[src/rtl/popcount_pkg.sv]
// Shared types and helpers for the byte-serial popcount sequencer.
package popcount_pkg;

    typedef enum logic [1:0] {
        IDLE  = 2'd0,
        COUNT = 2'd1,
        DONE  = 2'd2
    } state_e;

    // Bits needed to hold a count of 0..8*nbytes.
    function automatic int unsigned cnt_width(input int unsigned nbytes);
        return $clog2(8 * nbytes + 1);
    endfunction

endpackage

[src/rtl/popcount8.sv]
// Combinational 8-bit population count built as a balanced adder tree.
module popcount8 (
    input  logic [7:0] i_data,
    output logic [3:0] o_count
);

    logic [1:0] w_s2 [4];
    logic [2:0] w_s4 [2];

    for (genvar i = 0; i < 4; i++) begin : g_pair
        assign w_s2[i] = {1'b0, i_data[2*i]} + {1'b0, i_data[2*i+1]};
    end

    for (genvar j = 0; j < 2; j++) begin : g_quad
        assign w_s4[j] = {1'b0, w_s2[2*j]} + {1'b0, w_s2[2*j+1]};
    end

    assign o_count = {1'b0, w_s4[0]} + {1'b0, w_s4[1]};

endmodule

[src/rtl/popcount_sequencer.sv]
// Counts set bits of an NBYTES-wide word one byte per cycle through a single popcount8.
// Optional threshold compare enabled by macro POPCOUNT_SEQUENCER_THRESH_EN.
module popcount_sequencer
    import popcount_pkg::*;
#(
    parameter  int unsigned NBYTES = 4,
    localparam int unsigned CW     = cnt_width(NBYTES)
) (
    input  logic                clk,
    input  logic                rst,
    input  logic [8*NBYTES-1:0] x,
    input  logic                in_valid,
    output logic                in_ready,
    output logic [CW-1:0]       y,
    output logic                out_valid,
`ifdef POPCOUNT_SEQUENCER_THRESH_EN
    input  logic [CW-1:0]       thresh,
    output logic                over,
`endif
    input  logic                out_ready
);

    state_e              r_state;
    logic [8*NBYTES-1:0] r_shreg;
    logic [CW-1:0]       r_acc;
    logic [CW-1:0]       r_idx;
    logic                r_in_ready;
    logic                r_out_valid;
    logic [3:0]          w_pc;

    popcount8 u_popcount8 (
        .i_data  (r_shreg[7:0]),
        .o_count (w_pc)
    );

    always_ff @(posedge clk or posedge rst) begin
        if (rst) begin
            r_state     <= IDLE;
            r_shreg     <= '0;
            r_acc       <= '0;
            r_idx       <= '0;
            r_in_ready  <= 1'b1;
            r_out_valid <= 1'b0;
        end else begin
            unique case (r_state)
                IDLE: begin
                    if (in_valid) begin
                        r_shreg    <= x;
                        r_acc      <= '0;
                        r_idx      <= '0;
                        r_in_ready <= 1'b0;
                        r_state    <= COUNT;
                    end
                end
                COUNT: begin
                    r_acc   <= r_acc + CW'(w_pc);
                    r_shreg <= r_shreg >> 8;
                    r_idx   <= r_idx + 1'b1;
                    if (r_idx == CW'(NBYTES - 1)) begin
                        r_out_valid <= 1'b1;
                        r_state     <= DONE;
                    end
                end
                DONE: begin
                    // Release to IDLE only; a new word is taken on the following cycle.
                    if (out_ready) begin
                        r_out_valid <= 1'b0;
                        r_in_ready  <= 1'b1;
                        r_state     <= IDLE;
                    end
                end
                default: begin
                    r_in_ready  <= 1'b1;
                    r_out_valid <= 1'b0;
                    r_state     <= IDLE;
                end
            endcase
        end
    end

    assign in_ready  = r_in_ready;
    assign out_valid = r_out_valid;
    assign y         = r_acc;

`ifdef POPCOUNT_SEQUENCER_THRESH_EN
    logic [CW-1:0] r_thresh;

    always_ff @(posedge clk or posedge rst) begin
        if (rst) begin
            r_thresh <= '0;
        end else if (r_state == IDLE && in_valid) begin
            r_thresh <= thresh;
        end
    end

    assign over = r_out_valid && (r_acc >= r_thresh);
`endif

endmodule

[config.mk]
export PLATFORM = asap7
export DESIGN_NAME = popcount_sequencer
export DESIGN_NICKNAME = d
export VERILOG_FILES = /design/src/rtl/popcount_pkg.sv /design/src/rtl/popcount8.sv /design/src/rtl/popcount_sequencer.sv
export SDC_FILE = /design/constraint.sdc
export NUM_CORES = 1
export LEC_CHECK = 0
export ABC_AREA = 1
export BUFFER_PORTS_ARGS = -buffer_cell BUFx2_ASAP7_75t_R
export CAP_MARGIN = 25
export CELL_PAD_IN_SITES_DETAIL_PLACEMENT = 0
export CELL_PAD_IN_SITES_GLOBAL_PLACEMENT = 1
export CORE_MARGIN = 1
export CORE_UTILIZATION = 42
export CORNER = BC
export CTS_CLUSTER_SIZE = 28
export DETAILED_ROUTE_END_ITERATION = 8
export PLACE_DENSITY_LB_ADDON = 0.1
export SLEW_MARGIN = 20
export SYNTH_ARGS = -nofsm -noshare
export SYNTH_HDL_FRONTEND = slang
export SYNTH_HIERARCHICAL = 1
export SYNTH_MINIMUM_KEEP_SIZE = 0
export SYNTH_SLANG_ARGS = --single-unit
export TNS_END_PERCENT = 30
[constraint.sdc]
# times in ps, capacitances in fF
create_clock -name clk -period 397 [get_ports clk]
set_input_delay 79.4 -clock clk [delete_from_list [all_inputs] [get_ports clk]]
set_output_delay 79.4 -clock clk [all_outputs]
set_load 0.5 [all_outputs]
[asap7_excerpts/config.mk]
# From asap7/config.mk (excerpt)
# The design's config.mk overrides what is set with ?=.
export DONT_USE_CELLS          = *x1p*_ASAP7* *xp*_ASAP7*
export DONT_USE_CELLS          += SDF* ICG*
export PLACE_DENSITY ?= 0.60
export MIN_ROUTING_LAYER       ?= M2
export MIN_CLK_ROUTING_LAYER   ?= M4
export MAX_ROUTING_LAYER       ?= M7
[asap7_excerpts/tech.lef]
# From asap7/lef/asap7_tech_1x_201209.lef (excerpt)
LAYER M1
  TYPE ROUTING ;
  DIRECTION VERTICAL ;
  PITCH 0.036 ;
  WIDTH 0.018 ;
END M1
LAYER M2
  TYPE ROUTING ;
  DIRECTION HORIZONTAL ;
  WIDTH 0.018 ;
  PITCH 0.045 0.036 ;
END M2
LAYER M3
  TYPE ROUTING ;
  DIRECTION VERTICAL ;
  PITCH 0.036 ;
  WIDTH 0.018 ;
END M3
LAYER M4
  TYPE ROUTING ;
  DIRECTION HORIZONTAL ;
  PITCH 0.048 ;
  WIDTH 0.024 ;
END M4
LAYER M5
  TYPE ROUTING ;
  DIRECTION VERTICAL ;
  PITCH 0.048 ;
  WIDTH 0.024 ;
END M5
LAYER M6
  TYPE ROUTING ;
  DIRECTION HORIZONTAL ;
  PITCH 0.064 ;
  WIDTH 0.032 ;
END M6
LAYER M7
  TYPE ROUTING ;
  DIRECTION VERTICAL ;
  PITCH 0.064 ;
  WIDTH 0.032 ;
  TYPE ROUTING ;
  DIRECTION VERTICAL ;
END M7
# From asap7/lef/asap7sc7p5t_28_R_1x_220121a.lef (excerpt)
SITE asap7sc7p5t
  CLASS CORE ;
  SIZE 0.054 BY 0.270 ;
END asap7sc7p5t
[asap7_excerpts/setRC.tcl]
# From asap7/setRC.tcl (excerpt)
# Resistance in kohm and capacitance in fF, per um of wire. Final timing uses extracted values instead.
set_layer_rc -layer M2 -resistance 4.62311E-02 -capacitance 1.84542E-01
set_layer_rc -layer M3 -resistance 3.63251E-02 -capacitance 1.53955E-01
set_layer_rc -layer M4 -resistance 2.03083E-02 -capacitance 1.89434E-01
set_layer_rc -layer M5 -resistance 1.93005E-02 -capacitance 1.71593E-01
set_layer_rc -layer M6 -resistance 1.18619E-02 -capacitance 1.76146E-01
set_layer_rc -layer M7 -resistance 1.25311E-02 -capacitance 1.47030E-01
set_wire_rc -signal -resistance 3.23151E-02 -capacitance 1.73323E-01
set_wire_rc -clock -resistance 5.13971E-02 -capacitance 1.44549E-01
[asap7_excerpts/cells.lib]
/* An excerpt, not the whole library; the values are those that the flow read. It holds, for a
   selection of cell families, the type with the most instances after synthesis of run 1. Some cells
   of the worst setup path after synthesis of run 1 are included. Delay tables are given for some
   arcs of that path, cut to the rows and columns near its slews and loads. Of an arc's conditions,
   only those that set its delay on the path are kept. All files have the units and conditions of
   the first. Everything else is left out. */
/* asap7/lib/NLDM/asap7sc7p5t_AO_RVT_FF_nldm_211120.lib.gz */
library (asap7sc7p5t_AO_RVT_FF_nldm_211120) {
  delay_model : table_lookup;
  capacitive_load_unit (1,ff);
  leakage_power_unit : "1pW";
  time_unit : "1ps";
  voltage_unit : "1V";
  nom_temperature : 0;
  nom_voltage : 0.77;
  operating_conditions (PVT_0P77V_0C) {
    process : 1;
    temperature : 0;
    voltage : 0.77;
  }
  lu_table_template (delay_template_7x7_x1) {
    variable_1 : input_net_transition;
    variable_2 : total_output_net_capacitance;
  }
  cell (AOI21x1_ASAP7_75t_R) {
    area : 0.11664;
    leakage_power () {
      value : 80.7926;
    }
    pin (Y) {
      direction : output;
      function : "(!A1 * !B) + (!A2 * !B)";
      timing () {
        related_pin : "A2";
        timing_sense : negative_unate;
        timing_type : combinational;
        cell_fall (delay_template_7x7_x1) {
          index_1 ("20, 40, 80");
          index_2 ("0.36, 0.72, 1.44, 2.88");
          values ( \
            "7.27869, 8.257, 10.0469, 13.3079", \
            "8.80713, 10.0276, 12.2812, 16.0728", \
            "10.6259, 12.1806, 15.0858, 19.9442" \
          );
        }
      }
    }
    pin (A1) {
      direction : input;
      capacitance : 1.23979;
      rise_capacitance : 1.22328;
      fall_capacitance : 1.23979;
    }
    pin (A2) {
      direction : input;
      capacitance : 1.08977;
      rise_capacitance : 1.08884;
      fall_capacitance : 1.08977;
    }
    pin (B) {
      direction : input;
      capacitance : 1.24162;
      rise_capacitance : 1.24162;
      fall_capacitance : 1.23913;
    }
  }
}
/* asap7/lib/NLDM/asap7sc7p5t_INVBUF_RVT_FF_nldm_220122.lib.gz */
library (asap7sc7p5t_INVBUF_RVT_FF_nldm_211120) {
  lu_table_template (delay_template_7x7_x1) {
    variable_1 : input_net_transition;
    variable_2 : total_output_net_capacitance;
  }
  cell (INVx1_ASAP7_75t_R) {
    area : 0.04374;
    leakage_power () {
      value : 32.6162;
    }
    pin (Y) {
      direction : output;
      function : "!A";
      timing () {
        related_pin : "A";
        timing_sense : negative_unate;
        timing_type : combinational;
        cell_rise (delay_template_7x7_x1) {
          index_1 ("10, 20");
          index_2 ("0.72, 1.44, 2.88, 5.76");
          values ( \
            "6.61307, 8.77241, 12.5882, 20.1878", \
            "8.68634, 11.5546, 16.0743, 23.6779" \
          );
        }
      }
    }
    pin (A) {
      direction : input;
      capacitance : 0.683716;
      rise_capacitance : 0.683678;
      fall_capacitance : 0.683716;
    }
  }
}
/* asap7/lib/NLDM/asap7sc7p5t_OA_RVT_FF_nldm_211120.lib.gz */
library (asap7sc7p5t_OA_RVT_FF_nldm_211120) {
  lu_table_template (delay_template_7x7_x1) {
    variable_1 : input_net_transition;
    variable_2 : total_output_net_capacitance;
  }
  cell (OAI21x1_ASAP7_75t_R) {
    area : 0.11664;
    pin (Y) {
      direction : output;
      function : "(!A1 * !A2) + (!B)";
      timing () {
        related_pin : "A1";
        timing_sense : negative_unate;
        timing_type : combinational;
        cell_rise (delay_template_7x7_x1) {
          index_1 ("10, 20, 40, 80");
          index_2 ("2.88, 5.76");
          values ( \
            "14.7337, 22.0504", \
            "17.9575, 25.3339", \
            "23.2044, 31.831", \
            "30.5066, 41.588" \
          );
        }
      }
    }
    pin (A1) {
      direction : input;
      capacitance : 1.23921;
      rise_capacitance : 1.23921;
      fall_capacitance : 1.22492;
    }
    pin (A2) {
      direction : input;
      capacitance : 1.07892;
      rise_capacitance : 1.07761;
      fall_capacitance : 1.07892;
    }
    pin (B) {
      direction : input;
      capacitance : 1.37889;
      rise_capacitance : 1.37827;
      fall_capacitance : 1.37889;
    }
  }
}
/* asap7/lib/NLDM/asap7sc7p5t_SIMPLE_RVT_FF_nldm_211120.lib.gz */
library (asap7sc7p5t_SIMPLE_RVT_FF_nldm_250407) {
  lu_table_template (delay_template_7x7) {
    variable_1 : input_net_transition;
    variable_2 : total_output_net_capacitance;
  }
  cell (AND2x2_ASAP7_75t_R) {
    area : 0.08748;
    cell_leakage_power : 91.3895;
    leakage_power () {
      value : 91.3895;
    }
    pin (Y) {
      direction : output;
      function : "(A * B)";
    }
    pin (A) {
      direction : input;
      capacitance : 0.565527;
      rise_capacitance : 0.565527;
      fall_capacitance : 0.554236;
    }
    pin (B) {
      direction : input;
      capacitance : 0.577011;
      rise_capacitance : 0.576139;
      fall_capacitance : 0.577011;
    }
  }
  cell (FAx1_ASAP7_75t_R) {
    area : 0.20412;
    pin (CON) {
      direction : output;
      function : "(!A * !B) + (!A * !CI) + (!B * !CI)";
      timing () {
        related_pin : "CI";
        timing_sense : negative_unate;
        timing_type : combinational;
        when : "(!A * B)";
        cell_rise (delay_template_7x7) {
          index_1 ("10, 20");
          index_2 ("1.44, 2.88");
          values ( \
            "18.8075, 26.4331", \
            "21.8717, 29.5052" \
          );
        }
      }
    }
    pin (SN) {
      direction : output;
      function : "(A * B * !CI) + (A * !B * CI) + (!A * B * CI) + (!A * !B * !CI)";
    }
    pin (A) {
      direction : input;
      capacitance : 2.04328;
      rise_capacitance : 2.04328;
      fall_capacitance : 2.0414;
    }
    pin (B) {
      direction : input;
      capacitance : 2.24198;
      rise_capacitance : 2.23871;
      fall_capacitance : 2.24198;
    }
    pin (CI) {
      direction : input;
      capacitance : 1.65129;
      rise_capacitance : 1.64904;
      fall_capacitance : 1.65129;
    }
  }
  cell (NAND3x1_ASAP7_75t_R) {
    area : 0.16038;
    pin (Y) {
      direction : output;
      function : "(!A) + (!B) + (!C)";
      timing () {
        related_pin : "A";
        timing_sense : negative_unate;
        timing_type : combinational;
        cell_fall (delay_template_7x7) {
          index_1 ("5, 10, 20");
          index_2 ("1.44, 2.88, 5.76");
          values ( \
            "6.86882, 9.77808, 15.4871", \
            "8.26124, 11.1899, 16.9259", \
            "10.0802, 13.7999, 19.8334" \
          );
        }
      }
    }
    pin (A) {
      direction : input;
      capacitance : 1.42068;
      rise_capacitance : 1.41627;
      fall_capacitance : 1.42068;
    }
    pin (B) {
      direction : input;
      capacitance : 1.38196;
      rise_capacitance : 1.38196;
      fall_capacitance : 1.33708;
    }
    pin (C) {
      direction : input;
      capacitance : 1.33341;
      rise_capacitance : 1.33341;
      fall_capacitance : 1.28371;
    }
  }
  cell (NOR2x1_ASAP7_75t_R) {
    area : 0.08748;
    cell_leakage_power : 45.8729;
    leakage_power () {
      value : 45.8729;
    }
    pin (Y) {
      direction : output;
      function : "(!A * !B)";
    }
    pin (A) {
      direction : input;
      capacitance : 1.08944;
      rise_capacitance : 1.05275;
      fall_capacitance : 1.08944;
    }
    pin (B) {
      direction : input;
      capacitance : 1.10419;
      rise_capacitance : 1.10419;
      fall_capacitance : 1.10223;
    }
  }
}
/* asap7/lib/NLDM/asap7sc7p5t_SEQ_RVT_FF_nldm_220123.lib */
library (asap7sc7p5t_SEQ_RVT_FF_nldm_220123) {
  lu_table_template (delay_template_7x7) {
    variable_1 : input_net_transition;
    variable_2 : total_output_net_capacitance;
  }
  cell (DFFASRHQNx1_ASAP7_75t_R) {
    area : 0.37908;
    leakage_power () {
      value : 190.671;
    }
    pin (QN) {
      direction : output;
      function : "IQN";
      timing () {
        related_pin : "CLK";
        timing_sense : non_unate;
        timing_type : rising_edge;
        cell_fall (delay_template_7x7) {
          index_1 ("5, 10, 20");
          index_2 ("0.72, 1.44, 2.88");
          values ( \
            "36.5224, 40.4407, 46.7566", \
            "38.0546, 41.9779, 48.2945", \
            "40.8568, 44.7739, 51.0991" \
          );
        }
      }
    }
    pin (CLK) {
      direction : input;
      capacitance : 0.503152;
      rise_capacitance : 0.503152;
      fall_capacitance : 0.502958;
    }
    pin (D) {
      direction : input;
      capacitance : 0.623429;
      rise_capacitance : 0.623429;
      fall_capacitance : 0.620511;
    }
    pin (RESETN) {
      direction : input;
      capacitance : 0.802909;
      rise_capacitance : 0.802909;
      fall_capacitance : 0.800303;
    }
    pin (SETN) {
      direction : input;
      capacitance : 1.16446;
      rise_capacitance : 1.16211;
      fall_capacitance : 1.16446;
    }
    ff (IQN,IQNN) {
      clear : "!SETN";
      clocked_on : "CLK";
      next_state : "!D";
      preset : "!RESETN";
    }
  }
}
======== Cells and area after synthesis of run 1, for the excerpt's cell types ========
instances and area
  library cell      number  total area (um^2)
  DFFASRHQNx1       48      18.196
  INVx1             48      2.100
  NOR2x1            38      3.324
  AOI21x1           29      3.383
  AND2x2            28      2.449
  OAI21x1           11      1.283
  FAx1              5       1.021
  NAND3x1           2       0.321
  other types (22)  86      8.661
  total             295     40.737

======== Worst setup path after synthesis of run 1, arc by arc ========
Ideal clock, no wire load.
launch
  kind .................................... reg2reg
  launch clock arrival .................... 0.0 ps
arc by arc
  library cell  pins     edges       input transition (ps)  output load (fF)  arc delay (ps)
  DFFASRHQNx1   CLK->QN  rise->fall  0.0                    1.26              37.9
  INVx1         A->Y     fall->rise  17.9                   0.68              8.1
  INVx1         A->Y     rise->fall  9.4                    2.24              9.7
  FAx1          B->CON   fall->rise  13.1                   2.80              28.3
  FAx1          CON->SN  rise->fall  47.0                   0.68              14.2
  INVx1         A->Y     fall->rise  19.9                   1.65              12.2
  FAx1          CI->CON  rise->fall  15.0                   2.23              20.3
  FAx1          CON->SN  fall->rise  31.1                   0.68              14.7
  INVx1         A->Y     rise->fall  25.0                   1.65              11.5
  FAx1          CI->CON  fall->rise  14.0                   2.04              23.2
  FAx1          A->SN    rise->fall  39.0                   4.18              78.4
  INVx2         A->Y     fall->rise  65.6                   1.42              13.3
  NAND3x1       A->Y     rise->fall  16.4                   2.33              11.5
  OAI21x1       A1->Y    fall->rise  25.7                   3.45              21.0
  INVx1         A->Y     rise->fall  28.9                   3.39              17.6
  NOR2x1        B->Y     fall->rise  22.6                   2.29              15.1
  NOR2x1        A->Y     rise->fall  20.1                   1.24              12.4
  AOI21x1       A1->Y    fall->rise  13.5                   2.51              13.6
  AOI21x1       A2->Y    rise->fall  22.4                   1.09              9.4
  NOR2x1        A->Y     fall->rise  14.0                   0.62              8.4
end of the path
  arrival ................................. 381.0 ps
  required time ........................... 382.0 ps
  setup slack ............................. 1.0 ps

==> results.txt, run 1 <==
largest net degree at the start of global routing: 61
Initial Utilization: 0.429
asr flop ratio synth: 1.00
Slew HR: 0.511
H-Tree Level Count: 2
DP HPWL: 497 um
mapped cell area: 40.7 sq um
M2 WL: 289 um
commonest non-fill, non-tap cells in the layout: BUFx2 (48), DFFASRHQNx1 (48), TIEHIx1 (48), INVx1 (47), NOR2x1 (38)
Layout Cells excl Fill: 456
remaining global-route overflow: 0
status: finished clean
register area share after synthesis: 0.447
Final GP Congestion: 0.491
Avg Synthesized Cell Area: 0.138 sq um
required time worst endpoint: 425 ps
crit path cell chain: INVx1 -> INVx1 -> FAx1 -> INVx1 -> FAx1 -> INVx1 -> FAx1 -> BUFx3 -> XOR2x2 -> NAND2x1 -> INVx1 -> FAx1 -> INVx1 -> OAI21x1 -> AOI21x1 -> AOI21x1 -> NOR2x1
total wire length: 685 um
first-pass GRT wire length: 1180 um
# diodes: 0
Final Hold Viols: 0
placed cell count: 446
flops & latches, synth: 48
minimum clock period: 378 ps
M4 WL post-DR: 41 um
CTS tree: built
worst skew pair latency: 42 ps
final count of negative-setup-slack endpoints: 0
die area: 140 sq um
crit-path max cell delay: 47 ps
nets@finish: 425
number of global-route vias before repair: 2689
Max-Cap Viols: 0
Remaining DRCs: 0
# fillers: 568
main flop type after synthesis: DFFASRHQNx1
CP max stage cell: DFFASRHQNx1
Die X: 11.8 um
Reg2Reg Setup Slack: 19 ps
Top-Level Pins: 44
Worst-Margin Slew: 156 ps
Synth Instances: 295
Final Max Slew Viols: 0
worst reg2reg path depth: 17
clk slew on worst S/H paths: 33 ps
clock buffer depth: 2
end point of the critical path: y[4]$_DFFE_PP0P_
maximum fanout along the worst path: 3
CTS Root Cell: BUFx2
Wirelength per Cell: 1.50 um
count of unique library cells instantiated by Yosys: 30
drt first pass iters: 3
Clock Sinks: 48
critical path class: flop to flop
share of layout cells above drive strength 1: 0.258
CP arrival: 407 ps
via/cell ratio: 5.80
cts bufs inserted: 5
FMAX: 2640 MHz
storage element area: 18.2 sq um
row count: 36
Hold Path Class: flop to flop
Total GRT Usage: 0.0643
Worst Setup SP: r_shreg[1]$_DFFE_PP0P_
FF-to-FF End: y[4]$_DFFE_PP0P_
final core utilization: 0.503
startpoint types: flop
P&R area growth vs syn: 17.4%
top sig layer: M5
reg2reg start: r_shreg[1]$_DFFE_PP0P_
IO Port Bufs: 43
RSZ-0062 raised after global routing: true
Worst path most repeated cell: INVx1
Detail Route Antenna Nets: 0
multi-input logic area: 18.9 sq um
Worst setup EP type: flop
vias: 2646
period utilization: 0.952
Clock Skew: 4.19 ps
Core Area: 95.0 sq um
Starting DRT DRC Count: 82
M3 WL: 328 um
height of the chip: 11.8 um
Syn. warnings: 33
[cell usage after synthesis (all sizes together) (2+ instances only)]
cell type,instances,area (sq um)
AND2,28,2.45
AO21,27,2.36
AO32,14,1.63
AOI21,29,3.38
BUF,14,1.25
DFFASRHQN,48,18.2
FA,5,1.02
INV,52,2.38
NAND2,9,0.904
NAND3,2,0.321
NOR2,38,3.32
OA21,4,0.408
OAI21,11,1.28
OAI22,2,0.292
XOR2,4,0.656
[how the worst min path moves through the flow]
stage | startpoint | endpoint | slack [ps] | cells after the start
finish | r_idx[4]$_DFFE_PP0P_ | r_idx[4]$_DFFE_PP0P_ | 45 | 1
global route | x[30] | r_shreg[30]$_DFFE_PP0P_ | 44 | 2
detailed placement | y[5]$_DFFE_PP0P_ | y[5]$_DFFE_PP0P_ | 43 | 1
global placement | y[5]$_DFFE_PP0P_ | y[5]$_DFFE_PP0P_ | 43 | 1
floorplan | y[5]$_DFFE_PP0P_ | y[5]$_DFFE_PP0P_ | 42 | 1
CTS | y[5]$_DFFE_PP0P_ | y[5]$_DFFE_PP0P_ | 45 | 1
[metal layers]
metal	track usage	vias up
M7	0	-
M6	0	0
M5	0.0199	0
M4	0.0177	29
M3	0.127	97
M2	0.151	1456
M1	-	1064
[cells by family (layout without fill, tap and decap cells)]
family,Yosys count,after routing,synth area share
flops,48,48,0.447
compound gates,90,90,0.241
xor+xnor,4,4,0.0161
buf+inv,66,108,0.0891
simple gates,81,81,0.181
other cells,1,48,0.00107
fa+ha+maj,5,5,0.0251
[worst max-delay path, delay by kind of cell, from the launching register on]
family / cells / cell delay [ps]
fa+ha+maj: 4 / 140
buf+inv: 7 / 90
flops: 1 / 47
compound gates: 3 / 37
xor+xnor: 1 / 26
simple gates: 2 / 21
[per-stage QoR]
stage	hold slack, ps	setup WS (ps)	setup TNS (ps)	instance area [sq um]
5_1_grt	44.1	-0.486	-0.486	47.8
3_5_place_dp	43.4	-9.86	-16.8	47.0
6_report	44.8	18.9	0	47.8
4_1_cts	44.6	7.92	0	47.7
3_3_place_gp	43.5	-4.06	-5.97	47.0
2_1_floorplan	41.5	0.992	0	42.8
[flip-flops by register name (all words and copies together) (netlist names)]
register / flops
r_shreg: 32
r_idx: 6
y: 6
r_state: 2
in_ready: 1
out_valid: 1
[timing repair]
| item | 4_1_cts | 5_1_grt |
|---|---|---|
| setup buffers | 2 | 1 |
| setup endpoints to repair | 3 | 3 |
| pin swaps | 1 | 6 |
| hold buffers | 0 | 0 |
| gates resized for setup | 0 | 1 |
| gates cloned | 0 | 0 |
[layout make-up]
| class | count | area share |
|---|---|---|
| tap | 72 | 0.0439 |
| clock buffer | 5 | 0.00762 |
| timing repair buffer | 49 | 0.0765 |
| inverter | 52 | 0.0500 |
| clock inverter | 2 | 0.00305 |
| tie | 48 | 0.0439 |
| multi-input combinational | 180 | 0.395 |
| sequential | 48 | 0.380 |
Power of run 1 is not shown: default switching activity piles up to over one toggle a cycle in this logic, so the estimate is an artifact.
==> run 2, diff against run 1 <==
CORE_UTILIZATION = 43   (was 42)
CTS_BUF_LIST = BUFx4_ASAP7_75t_R BUFx8_ASAP7_75t_R   (was not set)
==> run 2 against run 1 <==
Against the previous run: register-to-register slack hardly changed; count of clock-buffer cells in the layout increased by 1; routed wire length down 2.0%; non-clock buffer count fell by 1; clock skew shrank 1.4 ps.
==> results.txt, run 2 (same netlist as run 1, synthesis figures left out) <==
Clock Sinks: 48
Clock Skew: 2.76 ps
clk slew on worst S/H paths: 20 ps
largest net degree at the start of global routing: 61
commonest non-fill, non-tap cells in the layout: DFFASRHQNx1 (48), TIEHIx1 (48), INVx1 (46), BUFx2 (43), NOR2x1 (37)
share of layout cells above drive strength 1: 0.263
Final Hold Viols: 0
multi-input logic area: 18.9 sq um
minimum clock period: 377 ps
first-pass GRT wire length: 1130 um
Max-Cap Viols: 0
CTS Root Cell: BUFx4
DP HPWL: 487 um
worst skew pair latency: 43 ps
remaining global-route overflow: 0
clock buffer depth: 2
Starting DRT DRC Count: 75
CP arrival: 406 ps
vias: 2634
Core Area: 91.3 sq um
M4 WL post-DR: 52 um
hold buffer count at cts: 0
required time worst endpoint: 427 ps
Worst setup EP type: flop
nets@finish: 424
Total GRT Usage: 0.0625
Top-Level Pins: 44
Final GP Congestion: 0.526
height of the chip: 11.7 um
M3 WL: 327 um
Die X: 11.7 um
maximum fanout along the worst path: 3
IO Port Bufs: 43
Hold Path Class: flop to flop
cts bufs inserted: 5
CTS tree: built
final core utilization: 0.525
FMAX: 2650 MHz
H-Tree Level Count: 2
row count: 35
die area: 138 sq um
Remaining DRCs: 0
startpoint types: flop
Detail Route Antenna Nets: 0
Worst-Margin Slew: 179 ps
period utilization: 0.949
Reg with most FFs: r_shreg
status: finished clean
total wire length: 671 um
hold slack: 43.9 ps
RSZ-0062 raised after global routing: false
number of global-route vias before repair: 2639
Wirelength per Cell: 1.48 um
Slew HR: 0.441
final count of negative-setup-slack endpoints: 0
Largest register FFs: 32
M2 WL: 267 um
drt first pass iters: 4
via/cell ratio: 5.80
P&R area growth vs syn: 17.8%
storage element area: 18.2 sq um
# diodes: 0
# fillers: 552
Final Max Slew Viols: 0
Initial Utilization: 0.446
critical path class: flop to flop
-- run 2: cell types whose count changed in the layout (fill, tap and decap cells not counted) --
cell and change:
NOR2x2 +1, INVx3 -1, NOR2x1 -1, BUFx4 +6, INVx1 -1, INVx2 +2, BUFx2 -5, BUFx3 -1
-- run 2: metrics by stage --
stage	TNS [ps]	cells	setup slack (ps)	instance area (sq um)
2_1_floorplan	0	342	0.992	42.8
3_3_place_gp	-5.99	444	-4.05	47.0
3_5_place_dp	-28.4	444	-14.9	47.0
4_1_cts	0	454	8.49	47.9
5_1_grt	0	454	0.333	48.0
6_report	0	454	20.3	48.0
-- run 2: area by class of cell --
cell class | instances | share of cell area
multi-input cells | 180 | 0.394
flip-flops and latches | 48 | 0.379
repair buffers | 48 | 0.0744
inverters | 52 | 0.0501
tie cells | 48 | 0.0438
well taps | 70 | 0.0425
clock buffers | 6 | 0.0128
clock inverters | 2 | 0.00273
-- run 2: metal layers --
layer  GRT usage  up-vias  share of wire
M1             -     1064              -
M2         0.142     1428           0.40
M3         0.126      113           0.49
M4        0.0200       29          0.077
M5        0.0180        0          0.034
M6             0        0              0
M7             0        -              0
-- run 2: timing repair --
action | in CTS | in global routing
setup endpoints to repair | 3 | 2
pin swaps | 1 | 7
resized for setup | 0 | 3
setup buffers | 2 | 0
-- run 2: critical path, cell delays in order, from the launching register on --
cell and delay, ps:
DFFASRHQNx1 45, INVx1 11, INVx2 7, FAx1 43
INVx1 14, FAx1 38, INVx1 12, FAx1 35
BUFx3 20, XOR2x2 26, NAND2x1 11, INVx1 13
FAx1 23, INVx1 15, OAI21x1 13, AOI21x1 15
AOI21x1 10, NOR2x1 11
-- run 2: path summary, 6_finish.rpt --
check,start,end,slack [ps],depth (start not counted)
setup / recovery,r_shreg[0]$_DFFE_PP0P_,y[4]$_DFFE_PP0P_,20,17
hold / removal,y[5]$_DFFE_PP0P_,y[5]$_DFFE_PP0P_,44,1
min in group asynchronous,rst,y[5]$_DFFE_PP0P_,79,2
max in group asynchronous,rst,y[1]$_DFFE_PP0P_,235,3
hold reg to reg,y[5]$_DFFE_PP0P_,y[5]$_DFFE_PP0P_,44,1
setup reg to reg,r_shreg[0]$_DFFE_PP0P_,y[4]$_DFFE_PP0P_,20,17
Power of run 2 is left out for the same reason.
==> run 3, diff against run 2 <==
ABC_AREA = 0   (was 1)
==> run 3 against run 2 <==
Against the previous run: the run now ends with setup timing unresolved; routed wire length increased by 9.7%; hold slack worse by 5.4 ps; die area shrank 2.4%; non-clock buffer count is 10 higher; cell area shrank 1.3%; first-iteration DRC count grew 53%; maximum frequency down 6.6%; global-route usage up 0.75 points; register-to-register slack worse by 27 ps; area after synthesis fell by 2.8%; synthesized cell count decreased by 9.8%.
==> results.txt, run 3 <==
vias: 2730
Core Area: 90.3 sq um
fin worst setup slack: -6.26 ps
count leader, synth: DFFASRHQNx1
post-synthesis xor/xnor area fraction: 0.0162
die area: 134 sq um
height of the chip: 11.6 um
commonest non-fill, non-tap cells in the layout: DFFASRHQNx1 (48), TIEHIx1 (48), BUFx2 (43), INVx1 (40), AOI21x1 (27)
share of the synthesized area in the top cell type: 0.460
post-synthesis compound-gate area fraction: 0.272
period utilization: 1.02
P&R area growth vs syn: 19.6%
post-synth top area cell: DFFASRHQNx1
required time worst endpoint: 426 ps
share of layout cells above drive strength 1: 0.332
Final Max Slew Viols: 0
drt first pass iters: 3
Final GP Congestion: 0.537
post-route cell area: 47.4 sq um
Initial Utilization: 0.438
mapped cell area: 39.6 sq um
first-pass GRT wire length: 1240 um
Wirelength per Cell: 1.71 um
CTS Root Cell: BUFx4
H-Tree Level Count: 2
remaining global-route overflow: 0
Reg with most FFs: r_shreg
Max-Cap Viols: 0
largest net degree at the start of global routing: 56
Largest register FFs: 32
maximum fanout along the worst path: 3
post-synthesis simple-gate area fraction: 0.118
IO Port Bufs: 43
Setup TNS: -17.2 ps
Detail Route Antenna Nets: 0
Hold Path Class: flop to flop
critical path class: flop to flop
flops & latches, synth: 48
Area contributors post-synth: DFFASRHQNx1 (46%), AOI21x1 (8.0%), OA211x2 (7.4%), NAND2x1 (6.0%), INVx1 (4.6%)
# diodes: 0
register area share after synthesis: 0.460
Clock Skew: 3.03 ps
FMAX: 2480 MHz
Clock Sinks: 48
crit-path max cell delay: 46 ps
worst skew pair latency: 43 ps
Slew HR: 0.389
Worst-Margin Slew: 195 ps
Final Hold Viols: 0
Remaining DRCs: 0
Die X: 11.6 um
Hold Path Depth: 1
main combinational cell family by area after synthesis: compound AO/OA/AOI/OAI gates
final count of negative-setup-slack endpoints: 3
Worst setup EP type: flop
via/cell ratio: 6.33
row count: 35
status: finished, violations left
CTS tree: built
RSZ-0062 raised after global routing: true
Placed Area: 46.4 sq um
count of unique library cells instantiated by Yosys: 39
commonest cells in the netlist: DFFASRHQNx1 (48), INVx1 (42), AOI21x1 (27), NAND2x1 (27), OA211x2 (25)
clock buffer depth: 2
number of global-route vias before repair: 2698
total wire length: 736 um
main flop type after synthesis: DFFASRHQNx1
Starting DRT DRC Count: 115
CP arrival: 432 ps
crit path cell chain: INVx1 -> INVx1 -> FAx1 -> INVx1 -> FAx1 -> INVx1 -> FAx1 -> FAx1 -> BUFx3 -> XNOR2x2 -> FAx1 -> INVx1 -> MAJx2 -> MAJx2 -> AO21x1 -> AOI21x1
Avg Synthesized Cell Area: 0.149 sq um
Syn. warnings: 33
cts bufs inserted: 5
Total GRT Usage: 0.0700
Adder-Cell Fraction of Synth Area: 0.0390
failing checks: setup timing
minimum clock period: 403 ps
hold buffer count at cts: 0
worst reg2reg path depth: 16
startpoint types: flop
nets@finish: 402
asr flop ratio synth: 1.00
Synth Instances: 266
CP max stage cell: DFFASRHQNx1
clk slew on worst S/H paths: 21 ps
DP HPWL: 533 um
Top-Level Pins: 44
[run 3: changes by cell type after synthesis, sizes merged, moves of 5 or more]
cell,change
OA211,+25
AO22,+7
NOR2,-34
AO32,-13
NAND2,+18
AND2,-24
AO21,-15
INV,-7
OR3,+5
[run 3: final cells by class]
| type | count | area (sq um) |
|---|---|---|
| Multi-Input combinational cell | 155 | 17.7 |
| Clock inverter | 1 | 0.102 |
| Sequential cell | 48 | 18.2 |
| Fill cell | 497 | 43.0 |
| Tie cell | 48 | 2.10 |
| Inverter | 45 | 2.08 |
| Timing Repair Buffer | 58 | 4.45 |
| Clock buffer | 6 | 0.685 |
| Tap cell | 70 | 2.04 |
[run 3: cells by family after synthesis]
kind of cell	after synthesis
AOI/OAI and AO/OA	91
buffers and inverters	62
and+or+nand+nor	51
DFF	48
adders and majority gates	9
xor gates and xnor gates	4
other	1
[run 3: what timing repair did]
| action | CTS | global route |
|---|---|---|
| setup endpoints to repair | 4 | 4 |
| resized for setup | 1 | 1 |
| pin swaps | 5 | 1 |
| setup buffers | 1 | 1 |
[run 3: worst paths after layout]
path | start | end | slack [ps]
worst max-delay path | r_shreg[3]$_DFFE_PP0P_ | y[4]$_DFFE_PP0P_ | -6
worst min-delay path | r_shreg[21]$_DFFE_PP0P_ | r_shreg[21]$_DFFE_PP0P_ | 38
worst max register to register | r_shreg[3]$_DFFE_PP0P_ | y[4]$_DFFE_PP0P_ | -6
worst min register to register | r_shreg[21]$_DFFE_PP0P_ | r_shreg[21]$_DFFE_PP0P_ | 38
max in group asynchronous | rst | r_shreg[26]$_DFFE_PP0P_ | 270
min in group asynchronous | rst | y[1]$_DFFE_PP0P_ | 51
[run 3: per-layer routing]
layer	up-vias	global-route usage	wire, um
M7	-	0	0
M6	0	0	0
M5	0	0.0171	23
M4	28	0.0242	58
M3	124	0.142	365
M2	1550	0.159	288
M1	1028	-	-
[run 3: worst max-delay path, delay by kind of cell, from the launching register on]
kind	cells	cell delay [ps]
flops	1	46
compound gates	2	25
xor+xnor	1	28
fa+ha+maj	7	216
buf+inv	6	73
[run 3: metrics by stage]
stage | std cells | hold slack [ps] | setup slack (ps) | utilization
2_1_floorplan | 313 | 37.2 | -7.46 | -
3_3_place_gp | 422 | 38.4 | 0.225 | 0.513
3_5_place_dp | 422 | 38.7 | -6.75 | 0.513
4_1_cts | 430 | 38.8 | -7.64 | 0.523
5_1_grt | 431 | 40.0 | -25.5 | 0.524
6_report | 431 | 38.5 | -6.26 | 0.524
Power of run 3 is left out for the same reason.
